## src/rtl/aer_pkg.sv

```systemverilog
// Shared definitions for both ends of the AER link: receiver FSM encoding,
// default address width and the FIFO occupancy width helper.
package aer_pkg;

  localparam int unsigned AER_ADDR_W = 8;

  typedef enum logic [2:0] {
    ST_INIT  = 3'd0,
    ST_IDLE  = 3'd1,
    ST_HOLD  = 3'd2,
    ST_ACK   = 3'd3,
    ST_DRAIN = 3'd4
  } aer_state_e;

  // Occupancy must represent 0..depth inclusive, hence one bit beyond the pointer.
  function automatic int unsigned aer_level_w(input int unsigned depth);
    return $clog2(depth) + 1;
  endfunction

endpackage

```

## src/rtl/aer_event_fifo.sv

```systemverilog
// First-word-fall-through event FIFO. The head entry is visible on rd_data_o
// straight from storage; a write into a full FIFO is accepted when a pop frees the slot.
module aer_event_fifo #(
  parameter int unsigned ADDR_W     = aer_pkg::AER_ADDR_W,
  parameter int unsigned FIFO_DEPTH = 4
) (
  input  logic                                         clk,
  input  logic                                         rst,
  input  logic                                         wr_en_i,
  input  logic [ADDR_W-1:0]                            wr_data_i,
  input  logic                                         rd_en_i,
  output logic [ADDR_W-1:0]                            rd_data_o,
  output logic                                         full_o,
  output logic                                         empty_o,
  output logic [aer_pkg::aer_level_w(FIFO_DEPTH)-1:0]  level_o
);
  import aer_pkg::*;

  localparam int unsigned      PTR_W    = $clog2(FIFO_DEPTH);
  localparam int unsigned      LVL_W    = aer_level_w(FIFO_DEPTH);
  localparam logic [LVL_W-1:0] LVL_FULL = LVL_W'(FIFO_DEPTH);

  logic [ADDR_W-1:0] mem_q [FIFO_DEPTH];
  logic [PTR_W-1:0]  wr_ptr_q, wr_ptr_d;
  logic [PTR_W-1:0]  rd_ptr_q, rd_ptr_d;
  logic [LVL_W-1:0]  level_q, level_d;
  logic              rd_s;
  logic              wr_s;
  logic              full_s;
  logic              empty_s;

  assign full_s    = (level_q == LVL_FULL);
  assign empty_s   = (level_q == '0);
  assign rd_s      = rd_en_i && !empty_s;
  assign wr_s      = wr_en_i && (!full_s || rd_s);
  assign rd_data_o = mem_q[rd_ptr_q];
  assign full_o    = full_s;
  assign empty_o   = empty_s;
  assign level_o   = level_q;

  // Pointer and occupancy next-state; power-of-two depth lets pointers wrap naturally.
  always_comb begin
    wr_ptr_d = wr_ptr_q;
    rd_ptr_d = rd_ptr_q;
    level_d  = level_q;
    if (wr_s) begin
      wr_ptr_d = wr_ptr_q + PTR_W'(1);
    end else begin
      wr_ptr_d = wr_ptr_q;
    end
    if (rd_s) begin
      rd_ptr_d = rd_ptr_q + PTR_W'(1);
    end else begin
      rd_ptr_d = rd_ptr_q;
    end
    case ({wr_s, rd_s})
      2'b10:   level_d = level_q + LVL_W'(1);
      2'b01:   level_d = level_q - LVL_W'(1);
      default: level_d = level_q;
    endcase
  end

  always_ff @(posedge clk or posedge rst) begin
    if (rst) begin
      wr_ptr_q <= '0;
      rd_ptr_q <= '0;
      level_q  <= '0;
    end else begin
      wr_ptr_q <= wr_ptr_d;
      rd_ptr_q <= rd_ptr_d;
      level_q  <= level_d;
    end
  end

  always_ff @(posedge clk or posedge rst) begin
    if (rst) begin
      for (int unsigned i = 0; i < FIFO_DEPTH; i++) begin
        mem_q[i] <= '0;
      end
    end else if (wr_s) begin
      mem_q[wr_ptr_q] <= wr_data_i;
    end
  end

endmodule

```

## src/rtl/aer_receiver.sv

```systemverilog
// Receiver end of a four-phase AER link: synchronizes req, captures the bundled
// address into the event FIFO and withholds ack while the FIFO cannot accept it.
module aer_receiver #(
  parameter int unsigned ADDR_W      = aer_pkg::AER_ADDR_W,
  parameter int unsigned SYNC_STAGES = 2,
  parameter int unsigned FIFO_DEPTH  = 4
) (
  input  logic                                         clk,
  input  logic                                         rst,
  input  logic                                         aer_req,
  input  logic [ADDR_W-1:0]                            aer_addr,
  output logic                                         aer_ack,
  output logic                                         ev_valid,
  output logic [ADDR_W-1:0]                            ev_addr,
  input  logic                                         ev_ready,
  output logic [aer_pkg::aer_level_w(FIFO_DEPTH)-1:0]  fifo_level,
  output logic                                         stall
);
  import aer_pkg::*;

  localparam int unsigned      LVL_W    = aer_level_w(FIFO_DEPTH);
  localparam int unsigned      CNT_W    = $clog2(SYNC_STAGES);
  localparam logic [CNT_W-1:0] CNT_LAST = CNT_W'(SYNC_STAGES - 1);

  logic [SYNC_STAGES-1:0] sync_q;
  logic                   req_s;
  logic                   req_early_s;
  aer_state_e             state_q, state_d;
  logic [CNT_W-1:0]       cnt_q, cnt_d;
  logic                   ack_q, ack_d;
  logic                   stall_q, stall_d;
  logic                   wr_en_s;
  logic                   pop_s;
  logic                   can_write_s;
  logic                   full_s;
  logic                   empty_s;
  logic [LVL_W-1:0]       level_s;

  assign req_s       = sync_q[SYNC_STAGES-1];
  // Value req_s takes on the next edge; lets INIT decide on its final cycle.
  assign req_early_s = sync_q[SYNC_STAGES-2];
  assign pop_s       = ev_ready && !empty_s;
  assign can_write_s = !full_s || pop_s;

  always_ff @(posedge clk or posedge rst) begin
    if (rst) begin
      sync_q <= '0;
    end else begin
      sync_q <= {sync_q[SYNC_STAGES-2:0], aer_req};
    end
  end

  always_ff @(posedge clk or posedge rst) begin
    if (rst) begin
      state_q <= ST_INIT;
      cnt_q   <= '0;
      ack_q   <= 1'b0;
      stall_q <= 1'b0;
    end else begin
      state_q <= state_d;
      cnt_q   <= cnt_d;
      ack_q   <= ack_d;
      stall_q <= stall_d;
    end
  end

  always_comb begin
    state_d = state_q;
    cnt_d   = cnt_q;
    case (state_q)
      ST_INIT: begin
        if (cnt_q == CNT_LAST) begin
          cnt_d   = '0;
          state_d = req_early_s ? ST_DRAIN : ST_IDLE;
        end else begin
          cnt_d   = cnt_q + CNT_W'(1);
          state_d = ST_INIT;
        end
      end
      ST_IDLE: begin
        if (req_s) begin
          state_d = can_write_s ? ST_ACK : ST_HOLD;
        end else begin
          state_d = ST_IDLE;
        end
      end
      ST_HOLD: begin
        if (!req_s) begin
          state_d = ST_IDLE;
        end else if (can_write_s) begin
          state_d = ST_ACK;
        end else begin
          state_d = ST_HOLD;
        end
      end
      ST_ACK, ST_DRAIN: begin
        if (!req_s) begin
          state_d = ST_IDLE;
        end else begin
          state_d = state_q;
        end
      end
      default: begin
        state_d = ST_INIT;
        cnt_d   = '0;
      end
    endcase
  end

  // ack and stall are registered from the upcoming state so they move on the transition edge.
  always_comb begin
    wr_en_s = 1'b0;
    case (state_q)
      ST_IDLE, ST_HOLD: wr_en_s = req_s && can_write_s;
      default:          wr_en_s = 1'b0;
    endcase
    ack_d   = (state_d == ST_ACK) || (state_d == ST_DRAIN);
    stall_d = (state_q == ST_HOLD) && (state_d == ST_HOLD);
  end

  aer_event_fifo #(
    .ADDR_W     (ADDR_W),
    .FIFO_DEPTH (FIFO_DEPTH)
  ) u_fifo (
    .clk       (clk),
    .rst       (rst),
    .wr_en_i   (wr_en_s),
    .wr_data_i (aer_addr),
    .rd_en_i   (ev_ready),
    .rd_data_o (ev_addr),
    .full_o    (full_s),
    .empty_o   (empty_s),
    .level_o   (level_s)
  );

  assign aer_ack    = ack_q;
  assign stall      = stall_q;
  assign ev_valid   = !empty_s;
  assign fifo_level = level_s;

endmodule
```

## config.mk

```make
export PLATFORM = asap7
export DESIGN_NAME = aer_receiver
export DESIGN_NICKNAME = d
export VERILOG_FILES = /design/src/rtl/aer_pkg.sv /design/src/rtl/aer_event_fifo.sv /design/src/rtl/aer_receiver.sv
export SDC_FILE = /design/constraint.sdc
export NUM_CORES = 1
export LEC_CHECK = 0
export CAP_MARGIN = 20
export CORE_ASPECT_RATIO = 1.2
export CORE_MARGIN = 1
export CORE_UTILIZATION = 68
export CORNER = TC
export DETAILED_ROUTE_END_ITERATION = 8
export DONT_BUFFER_PORTS = 1
export PLACE_DENSITY = 0.91
export SYNTH_ARGS = -nofsm -noshare
export SYNTH_HDL_FRONTEND = slang
export SYNTH_SLANG_ARGS = --single-unit
export TNS_END_PERCENT = 10
```

## constraint.sdc

```tcl
# times in ps, capacitances in fF
create_clock -name clk -period 368 [get_ports clk]
set_clock_uncertainty 15 [all_clocks]
set_input_delay 18.4 -clock clk [delete_from_list [all_inputs] [get_ports clk]]
set_output_delay 18.4 -clock clk [all_outputs]
set_load 2 [all_outputs]
```

; Word level (Yosys, flattened, before mapping)
; Cells that the tools add are included.
; W data, S select, Z words.
[op_classes]
n_addsub = 5
n_lt_le_gt_ge = 3
n_eq_ne = 10
n_mux = 16
bitwise = 2
n_reduce_logical = 15
[op_table]
columns = operator, count
row1 = $bwmux W32, 1
row2 = $mux W8, 3
row3 = $bmux W8 S2, 1
row4 = $demux W8 S2, 1
row5 = $eq A3 B2 Y1 const B, 4
row6 = $eq A3 B3 Y1 const B, 3
row7 = $mux W3, 3
row8 = $pmux W3 S3, 1
row9 = $ge A3 B3 Y1 const B, 2
row10 = $logic_not A3 Y1, 2
row11 = $not A2 Y3, 2
row12 = $pmux W3 S2, 1
row13 = $logic_and A1 B1 Y1, 5
row14 = $add A2 B1 Y2 const B, 2
row15 = $reduce_or A2 Y1, 2
row16 = $reduce_or A4 Y1, 1
row17 = $add A3 B1 Y3 const B, 1
row18 = $eq A3 B1 Y1 const B, 1
row19 = $lt A3 B1 Y1 const B, 1
row20 = $mux W1, 3
row21 = $sub A3 B1 Y3 const B, 1
row22 = $eq A2 B1 Y1 const B, 1
row23 = $eq A2 B2 Y1 const B, 1
row24 = $logic_not A1 Y1, 2
row25 = 5 further kinds, 6
[word_totals]
ff_bits = 47
out_inout_bits = 14
word_cells = 63

; Longest topological paths before layout
; Gate-level depths: netlist (run 1).
[depth]
depth_word = 9
depth_mapped = 6

; Hierarchy
; Synthesis (run 1) repeated with hierarchy kept, for this count alone.
[hier_totals]
cells_unflattened = 279
area_unflattened_um2 = 38.170
[modules_own_cells]
columns = mod, instances, cells_per_inst, area_per_inst_um2, seq_area_each_um2
row1 = aer_event_fifo, 1, 237, 32.193, 14.784
row2 = aer_receiver, 1, 42, 5.978, 3.033

; Worst setup path after synthesis (run 1)
; OpenSTA, ideal clock, no wires.
[synth_path]
kind = register -> register
start = register state_q[1]
end = register u_fifo.mem_q[10] (netlist name)
arrival_time_ps = 230.0
required_ps = 334.2
slack_ps = 104.2
stages_incl_launch_ff = 6
n_path_buf = 1
period_less_slack_ps = 263.8
path_cell_list = DFFASRHQNx1 > XOR2x1 > NAND3x2 > BUFx3 > OR4x1 > OA21x2
[synth_via]
elab_chain_len = 4
elab_cells_between_ends = 5
cone_classes = eq/ne: 2 / mux: 1 / reduce/logical: 2
[synth_lines]
columns = element, line
row1 = "start, declared", aer_receiver.sv:28  ; aer_state_e state_q, state_d;
row2 = "start signal, assigned", aer_receiver.sv:60  ; state_q <= state_d;
row3 = $eq A3 B2 Y1 / $eq A3 B1 Y1 (equally long branches), aer_receiver.sv:113  ; case (state_q)
row4 = $reduce_or A2 Y1 (no source line) (*), -
row5 = $mux W1 (*), aer_receiver.sv:113
row6 = $logic_and A1 B1 Y1 (*), aer_event_fifo.sv:35  ; assign wr_s = wr_en_i && (!full_s || rd_s);
row7 = "end signal, assigned by index", aer_event_fifo.sv:81  ; mem_q[wr_ptr_q] <= wr_data_i;
row8 = "end, declared", aer_event_fifo.sv:23  ; logic [ADDR_W-1:0] mem_q [FIFO_DEPTH];
; Every way passes the cells marked *; elsewhere a longest branch is shown, timed or not.
; A chain may end at the register's enable or synchronous reset.

; Final worst setup path (run 1)
[layout_path]
start = register state_q[1]
end = register u_fifo.mem_q[0] (netlist name)
; The elaborated chain is that of the path after synthesis.

==> reports/results.ini, run 1 <==
[timing]
worstMarginPinSlew_ps=199
relSlewSlack=0.379
hold_violations=0
period_minus_slack_ps=347
finalSetupTns_ps=0
fin_crit_sh=0.943
setup_violations=0
maxSlewViolCount=0
fmax_mhz=2880
rsz0062_at_grt=false

[synth]
synth_area_sq_um=38.8
syn_inst=267
synth_area_leaders=DFFASRHQNx1 (46%), OA21x2 (8.4%), OR4x1 (8.4%)
ys_seq_area_frac=0.459
ys_ff_latch=47
synth_ff_type=DFFASRHQNx1
synthArstFlopShare=1.00
synth_top_cell_area_share=0.459
synth_largest_area_cell=DFFASRHQNx1
yosys_warnings=1
syn_avg_cell_area_sq_um=0.145
synth.distinct_cells=36

[placed_design]
place_inst=362
gp_congestion=0.543
port_buffers=0
hpwl_microns=496

[clocking]
clk_latency_ps=57
path_clk_slew_ps=42
cts_root_buf=BUFx2
clock_path_buffers=2
htree_levels=2
numCtsBuffers=5
cts_num_sinks=47
post_cts_resized=0
cts_tree=built
cts_setup_buffers=0

[worst_setup_path]
r2r_end=u_fifo.mem_q[0]$_DFFE_PP0P_
critPathLaunchType=flop
crit_family=simple AND/OR/NAND/NOR gates
r2r_setup_slack_ps=21
slowest_stage=DFFASRHQNx1
worst_setup_path_end_kind=flop
crit_chain=XOR2x1 -> NAND3x2 -> BUFx3 -> OR4x1 -> BUFx2 -> OA21x2
required_ps=394
cp_max_fo=22
cp.depth=6
critPathArrivalTime_ps=373
cp_num_buf_inv=2
timing.rr.start=state_q[1]$_DFF_PP0_
slowest_delay_ps=91
reg2regPathDepth=6
crit_type=reg -> reg

[routing]
avgViaCountPerCell=6.69
drc=0
route.m3.wl_microns=405
drt_wl_total_microns=725
wl_per_cell_microns=1.79
firstDrtPassIters=4
drtIter0Drc=46
routed-wl-m4_microns=94
via_count=2717
ant_nets=0
wl_m2_microns=211

[status]
status=completed

[finish]
nNetsFinal=357
mostFrequentLayoutCells=DFFASRHQNx1 (47), TIEHIx1 (47), INVx1 (44)
final_layout_size_suffix_gt1_frac=0.321
area_growth_pct=14.5
diodes=0
final_core_util=0.800
stdcell_count=406

[pwr]
intPower_uw=475
p_comb_frac=0.533
peakVddDrop_mv=4.40
powerDensity_mw_per_mm2=17800
p_clk_frac=0.084
leakagePower_uw=0.0277
p_sw_uw=318
power_frac_seq=0.383
netSwitchingFraction=0.401

[floorplanning]
die_w_microns=8.89
die_area_sq_um=91.4
rows=30
core-area_sq_um=55.5
start_util=0.698
die_h_microns=10.3
boundaryPins=26

[grt]
grt_usage=0.100
grt_first_pass_wirelength_microns=1170
grt_pass1_vias=2484
grt_max_degree=48
grt_remaining_overflow=0

[worst_hold_path]
hold_class=in -> async

[run]
drv_cap=0

-- power by group through the flow --
| stage | sequential [uW] | clock [uW] | combinational (uW) |
|---|---|---|---|
| 6_report | 303 | 66.7 | 422 |
| 5_1_grt | 307 | 70.6 | 440 |
| 3_3_place_gp | 306 | 0 | 404 |
| 3_5_place_dp | 309 | 0 | 408 |
| 2_1_floorplan | 296 | 0 | 401 |
| 4_1_cts | 303 | 66.5 | 420 |
-- state kept, by name, summed over array words and instances (netlist names) --
name / count
cnt_q: 1
u_fifo.wr_ptr_q: 2
u_fifo.level_o: 3
sync_q: 2
stall: 1
u_fifo.mem_q: 32
aer_ack: 1
state_q: 3
u_fifo.rd_ptr_q: 2
-- worst register-to-register path: stages, from the launching register on --
cell         delay, ps
DFFASRHQNx1         91
XOR2x1              43
NAND3x2             68
BUFx3               52
OR4x1               25
BUFx2               18
OA21x2              20
-- per-stage QoR --
step | setup WS, ps | cell area (sq um) | hold slack, ps | total power [uW]
4_1_cts | 25.4 | 44.4 | 5.71 | 789
3_5_place_dp | 47.8 | 41.2 | -6.93 | 717
6_report | 21.1 | 44.4 | 4.03 | 792
2_1_floorplan | 104 | 40.8 | -6.98 | 697
3_3_place_gp | 51.2 | 41.2 | -6.93 | 709
5_1_grt | 13.8 | 44.4 | 3.72 | 817
-- synth_stat cells (2+ instances only) --
cell,number
BUFx2,10
OR2x2,3
INVx1,45
OAI21x1,2
BUFx3,3
OA21x2,32
NAND2x1,13
DFFASRHQNx1,47
AO32x1,2
AND3x1,3
AND5x1,2
XNOR2x2,6
OR3x1,5
OA211x2,9
BUFx12f,2
NOR3x2,3
AO21x1,18
BUFx6f,3
NOR2x1,11
OR4x1,32
-- final cells by class --
type	instances	area (sq um)
Sequential cell	47	17.8
Multi-Input combinational cell	155	16.9
Fill cell	252	11.1
Timing Repair Buffer	43	3.24
Tie cell	47	2.06
Inverter	46	2.04
Tap cell	60	1.75
Clock buffer	6	0.437
Clock inverter	2	0.146
-- per-layer routing --
| metal | vias to the layer above | track usage | part of all wire |
|---|---|---|---|
| M7 | - | 0 | 0 |
| M6 | 0 | 0 | 0 |
| M5 | 0 | 0.0242 | 0.019 |
| M4 | 17 | 0.0237 | 0.13 |
| M3 | 231 | 0.228 | 0.56 |
| M2 | 1458 | 0.207 | 0.29 |
| M1 | 1011 | - | - |
-- what timing repair did --
item,4_1_cts,5_1_grt
hold endpoints to repair,85,0
hold buffers,36,0
setup endpoints to repair,0,0
-- worst max-delay path by stage --
stage	from	end	slack, ps
floorplan	state_q[1]$_DFF_PP0_	u_fifo.mem_q[10]$_DFFE_PP0P_	104
global placement	state_q[1]$_DFF_PP0_	u_fifo.wr_ptr_q[1]$_DFFE_PP0P_	51
detailed placement	state_q[1]$_DFF_PP0_	u_fifo.wr_ptr_q[1]$_DFFE_PP0P_	48
CTS	state_q[1]$_DFF_PP0_	u_fifo.mem_q[9]$_DFFE_PP0P_	25
global route	state_q[1]$_DFF_PP0_	u_fifo.mem_q[9]$_DFFE_PP0P_	14
finish	state_q[1]$_DFF_PP0_	u_fifo.mem_q[0]$_DFFE_PP0P_	21
-- logic make-up after synthesis --
logic type | after synthesis | synth area share
XOR/XNOR | 8 | 0.0338
AO/OA/AOI/OAI | 68 | 0.183
AND/OR/NAND/NOR | 79 | 0.220
other | 1 | 0.00113
buffers and inverters | 64 | 0.103
flip-flops | 47 | 0.459
(Power assumes the default switching activity.)
==> run 2, diff against run 1 <==
--- a/config.mk
+++ b/config.mk
@@ -8,12 +8,14 @@
 export CAP_MARGIN = 20
 export CORE_ASPECT_RATIO = 1.2
 export CORE_MARGIN = 1
-export CORE_UTILIZATION = 68
+export CORE_UTILIZATION = 63
 export CORNER = TC
 export DETAILED_ROUTE_END_ITERATION = 8
 export DONT_BUFFER_PORTS = 1
-export PLACE_DENSITY = 0.91
+export PLACE_DENSITY = 0.85
 export SYNTH_ARGS = -nofsm -noshare
 export SYNTH_HDL_FRONTEND = slang
+export SYNTH_HIERARCHICAL = 1
+export SYNTH_MINIMUM_KEEP_SIZE = 0
 export SYNTH_SLANG_ARGS = --single-unit
 export TNS_END_PERCENT = 10
==> constraint.sdc (replaced) <==
# times in ps, capacitances in fF
create_clock -name clk -period 330 [get_ports clk]
set_clock_uncertainty 15 [all_clocks]
set_input_delay 16.5 -clock clk [delete_from_list [all_inputs] [get_ports clk]]
set_output_delay 16.5 -clock clk [all_outputs]
set_load 2 [all_outputs]
==> reports/results.ini, run 2 <==
[status]
status=finished with violations
violations=negative setup slack

[floorplanning]
boundaryPins=26
die_w_microns=9.11
core-area_sq_um=59.2
start_util=0.645
die_area_sq_um=95.8
die_h_microns=10.5
rows=31

[synth]
synth_largest_area_cell=DFFASRHQNx1
synth-adder-area-share=0
yosys_warnings=33
synthXorXnorAreaFrac=0.0260
synth.distinct_cells=33
synth_ff_type=DFFASRHQNx1
synth_top_cell_area_share=0.467
syn_inst=279
synth_comb_area_leader=compound AO/OA/AOI/OAI gates
synth_area_sq_um=38.2
ys_seq_area_frac=0.467
ys_ff_latch=47
syn_avg_cell_area_sq_um=0.137
yosysMostFrequentCell=DFFASRHQNx1
synthArstFlopShare=1.00
yosys.area_share.simple=0.179
yosys-top-cells-count=DFFASRHQNx1 (47), INVx1 (44), AO21x1 (35), OA21x2 (35), OR3x1 (23)
synth_area_leaders=DFFASRHQNx1 (47%), OA21x2 (9.4%), AO21x1 (8.0%)
synth_compound_area_frac=0.213

[placed_design]
port_buffers=0
post-place-ws_ps=-9.67
gp_congestion=0.562
placed_area_sq_um=42.2
hpwl_microns=497

[routing]
via_count=2973
routed-wl-m4_microns=106
drt_wl_total_microns=807
avgViaCountPerCell=6.53
firstDrtPassIters=4
wl_m2_microns=248
drc=0
ant_nets=0
wl_per_cell_microns=1.77
route.m3.wl_microns=442
drtIter0Drc=78

[finish]
nNetsFinal=404
largest_register=u_fifo/mem_q
fill_cells=264
seq_area_sq_um=17.8
mostFrequentLayoutCells=BUFx2 (57), DFFASRHQNx1 (47), TIEHIx1 (47)
largest_reg_flops=32
final_common_cell=BUFx2
area_growth_pct=23.9
diodes=0
multi_input_area_sq_um=16.0
final_layout_size_suffix_gt1_frac=0.397
fin_area_sq_um=47.3

[worst_setup_path]
r2r_setup_slack_ps=-8
cp_max_fo=8
worst_setup_path_end_kind=flop
critPathArrivalTime_ps=376
crit_type=reg -> reg
timing.rr.start=u_fifo/level_o[0]$_DFFE_PP0P_
required_ps=368
critPathLaunchType=flop
crit_start=u_fifo/level_o[0]$_DFFE_PP0P_

[clocking]
htree_levels=2
clk_latency_ps=55
cts_tree=built
clock_path_buffers=2
path_clk_slew_ps=40
cts_num_sinks=47
numCtsBuffers=5
cts_root_buf=BUFx2

[pwr]
powerDensity_mw_per_mm2=20000
p_comb_frac=0.562
intPower_uw=596
power_frac_seq=0.347
peakVddDrop_mv=5.23
netSwitchingFraction=0.370
p_sw_uw=350
leakagePower_uw=0.0335
p_clk_frac=0.090

[grt]
grt_first_pass_wirelength_microns=1220
grt_usage=0.102
grt_remaining_overflow=0
grt_max_degree=40
grt_pass1_vias=2654

[timing]
setup_violations=35
layout_setup_ws_ps=-7.65
worstMarginPinSlew_ps=122
relSlewSlack=0.617
hold_violations=0
fin_crit_sh=1.02
fmax_mhz=2960
rsz0062_at_grt=true
maxSlewViolCount=0
period_minus_slack_ps=338

[run]
drv_cap=0

[worst_hold_path]
hold_class=in -> reg
hp-start=aer_addr[4]

[run 2: kinds of logic (layout without fill, tap and decap cells)]
logic type | Yosys count | after routing
AO/OA/AOI/OAI | 83 | 83
AND/OR/NAND/NOR | 73 | 73
buffers and inverters | 68 | 137
flip-flops | 47 | 47
XOR/XNOR | 6 | 6
other | 2 | 47
[run 2: path summary, 6_finish.rpt]
check	end	cells after the start
max	u_fifo/mem_q[8]$_DFFE_PP0P_	10
min	u_fifo/mem_q[12]$_DFFE_PP0P_	4
max reg2reg	u_fifo/mem_q[8]$_DFFE_PP0P_	10
min reg2reg	sync_q[1]$_DFF_PP0_	1
max in group asynchronous	u_fifo/mem_q[17]$_DFFE_PP0P_	5
min in group asynchronous	sync_q[0]$_DFF_PP0_	6
[run 2: per-layer routing]
metal | vias up | share of wire | GRT usage
M7 | - | 0 | 0
M3 | 260 | 0.55 | 0.230
M1 | 1091 | - | -
M4 | 24 | 0.13 | 0.0269
M5 | 0 | 0.012 | 0.0173
M2 | 1598 | 0.31 | 0.217
M6 | 0 | 0 | 0
[run 2: timing repair]
| action | 4_1_cts | 5_1_grt |
|---|---|---|
| setup buffers | 2 | 5 |
| hold buffers | 45 | 5 |
| gates resized for setup | 1 | 0 |
| pin swaps | 1 | 3 |
| hold endpoints to repair | 86 | 11 |
| endpoints found under the setup margin | 32 | 36 |
[run 2: through the flow]
stage | hold slack [ps] | TNS, ps | instances | utilization | total power [uW]
CTS | 0.166 | -198 | 445 | 0.785 | 923
global route | 0.543 | -414 | 455 | 0.799 | 974
global placement | -8.80 | -116 | 390 | 0.713 | 812
finish | 2.42 | -172 | 455 | 0.799 | 946
detailed placement | -8.80 | -234 | 390 | 0.713 | 820
floorplan | -8.88 | -672 | 324 | - | 765
[run 2: area by class of cell]
type / instances / share of cell area
Sequential cell: 47 / 0.377
Tie cell: 47 / 0.0435
Tap cell: 62 / 0.0382
Inverter: 51 / 0.0521
Timing Repair Buffer: 78 / 0.135
Clock buffer: 8 / 0.0151
Multi-Input combinational cell: 162 / 0.339
[run 2: worst max-delay path, stage by stage, from the launching register on]
cell	delay, ps
DFFASRHQNx1	67
BUFx6f	24
AND3x2	22
INVx3	9
AO21x2	21
AND4x2	46
INVx5	11
OR3x1	38
BUFx3	31
OR3x1	32
OA21x2	18
[run 2: power by group through the flow]
stage / registers (uW) / clock network (uW) / logic, uW
CTS: 327 / 85.0 / 510
finish: 329 / 85.6 / 532
global placement: 332 / 0 / 480
global route: 333 / 88.6 / 552
floorplan: 331 / 0 / 434
detailed placement: 334 / 0 / 486
==> run 3, diff against run 2 <==
--- a/config.mk
+++ b/config.mk
@@ -8,11 +8,12 @@
 export CAP_MARGIN = 20
 export CORE_ASPECT_RATIO = 1.2
 export CORE_MARGIN = 1
-export CORE_UTILIZATION = 63
+export CORE_UTILIZATION = 68
 export CORNER = TC
 export DETAILED_ROUTE_END_ITERATION = 8
 export DONT_BUFFER_PORTS = 1
-export PLACE_DENSITY = 0.85
+export PLACE_DENSITY = 0.91
+export RECOVER_POWER = 50
 export SYNTH_ARGS = -nofsm -noshare
 export SYNTH_HDL_FRONTEND = slang
 export SYNTH_HIERARCHICAL = 1
==> constraint.sdc (replaced) <==
# times in ps, capacitances in fF
create_clock -name clk -period 395 [get_ports clk]
set_clock_uncertainty 15 [all_clocks]
set_input_delay 19.75 -clock clk [delete_from_list [all_inputs] [get_ports clk]]
set_output_delay 19.75 -clock clk [all_outputs]
set_load 2 [all_outputs]
==> reports/results.ini, run 3 (synthesis results as in run 2) <==
[worst_setup_path]
worst_setup_path_end_kind=flop
critPathArrivalTime_ps=408
crit_type=reg -> reg
slowest_stage=DFFASRHQNx1
required_ps=420
slowest_delay_ps=85
cp_max_fo=9
crit_chain=INVx2 -> AND3x1 -> INVx1 -> AO21x2 -> AND4x2 -> AND3x1 -> NAND2x2 -> OA21x2 -> BUFx2
critPathLaunchType=flop
crit_top_cell=AND3x1

[grt]
grt_max_degree=40
grt_first_pass_wirelength_microns=1190
grt_usage=0.104
grt_remaining_overflow=0
grt_pass1_vias=2627

[finish]
fill_cells=233
diodes=0
largest_reg_flops=32
area_growth_pct=18.2
final_common_cell=BUFx2
fin_area_sq_um=45.1
final_layout_size_suffix_gt1_frac=0.358
largest_register=u_fifo/mem_q
mostFrequentLayoutCells=BUFx2 (54), DFFASRHQNx1 (47), TIEHIx1 (47)
nNetsFinal=383

[run]
drv_cap=0

[timing]
fmax_mhz=2620
maxSlewViolCount=0
period_minus_slack_ps=382
whs_ps=1.98
fin_crit_sh=0.968
rsz0062_at_grt=false
worstMarginPinSlew_ps=170
setup_violations=0
hold_violations=0
relSlewSlack=0.469
finalSetupTns_ps=0

[floorplanning]
start_util=0.693
die_area_sq_um=90.2
boundaryPins=26
core-area_sq_um=55.1
die_h_microns=10.2
die_w_microns=8.84
rows=30

[status]
status=completed

[clocking]
clk_latency_ps=56
path_clk_slew_ps=42
clock_path_buffers=2
numCtsBuffers=5
cts_setup_buffers=0
cts_root_buf=BUFx2
htree_levels=2
cts_num_sinks=47
cts_tree=built

[placed_design]
port_buffers=0
hpwl_microns=493
gp_congestion=0.548
placed_area_sq_um=40.8

[routing]
via_count=2843
drtIter0Drc=63
drt_wl_total_microns=730
avgViaCountPerCell=6.58
wl_per_cell_microns=1.69
ant_nets=0
firstDrtPassIters=4
drc=0

[pwr]
peakVddDrop_mv=4.54
p_total_uw=763
leakagePower_uw=0.0297
powerDensity_mw_per_mm2=16900

[worst_hold_path]
hold_class=in -> reg

==> run 3: changes by cell type in the layout (fill, tap and decap cells not counted), sizes merged <==
cell  before  now
INV       51   52
BUF       86   64
==> run 3: cell type report <==
| type | count | area (sq um) | area share |
|---|---|---|---|
| multi-input cells | 162 | 16.0 | 0.354 |
| well taps | 60 | 1.75 | 0.0388 |
| repair buffers | 57 | 4.27 | 0.0947 |
| clock buffers | 7 | 0.744 | 0.0165 |
| clock inverters | 1 | 0.0729 | 0.00162 |
| flip-flops and latches | 47 | 17.8 | 0.395 |
| tie cells | 47 | 2.06 | 0.0456 |
| inverters | 51 | 2.43 | 0.0540 |
==> run 3: worst paths after layout <==
| kind | startpoint | end | slack (ps) | cells after the start |
|---|---|---|---|---|
| max in group asynchronous | rst | u_fifo/mem_q[14]$_DFFE_PP0P_ | 307 | 4 |
| setup / recovery | u_fifo/level_o[2]$_DFFE_PP0P_ | u_fifo/mem_q[24]$_DFFE_PP0P_ | 13 | 9 |
| hold / removal | aer_addr[2] | u_fifo/mem_q[18]$_DFFE_PP0P_ | 2 | 4 |
| min in group asynchronous | rst | sync_q[1]$_DFF_PP0_ | 14 | 6 |
| setup reg to reg | u_fifo/level_o[2]$_DFFE_PP0P_ | u_fifo/mem_q[24]$_DFFE_PP0P_ | 13 | 9 |
| hold reg to reg | sync_q[0]$_DFF_PP0_ | sync_q[1]$_DFF_PP0_ | 41 | 1 |
==> run 3: metrics by stage <==
step / util / setup slack (ps) / instances
final: 0.819 / 12.6 / 432
after global routing: 0.819 / 5.56 / 432
after CTS: 0.815 / 18.5 / 429
after detailed placement: 0.740 / 35.7 / 376
after global placement: 0.740 / 42.6 / 376
after floorplan: - / 12.9 / 324
==> run 3: timing repair <==
action	4_1_cts	5_1_grt
hold buffers	45	3
resized for setup	0	0
endpoints found under the hold margin	86	3
==> run 3: metal layers <==
| layer | track usage | vias to the layer above | routed length, microns |
|---|---|---|---|
| M2 | 0.216 | 1531 | 215 |
| M1 | - | 1049 | - |
| M7 | 0 | - | 0 |
| M4 | 0.0257 | 15 | 98 |
| M3 | 0.238 | 248 | 406 |
| M6 | 0 | 0 | 0 |
| M5 | 0.0225 | 0 | 10 |
==> run 3: worst max-delay path: cells and delay by family (launching register included) <==
kind | cells | cell delay [ps]
flops | 1 | 85
buf+inv | 3 | 56
simple gates | 4 | 147
compound gates | 2 | 58
==> run 3: report_power, final <==
| group | total (uW) | leakage, uW | switching [uW] | internal, uW |
|---|---|---|---|---|
| clock | 77.8 | 0.000964 | 44.7 | 33.1 |
| sequential | 279 | 0.00850 | 45.3 | 234 |
| combinational | 406 | 0.0202 | 192 | 213 |
| total | 763 | 0.0297 | 283 | 480 |
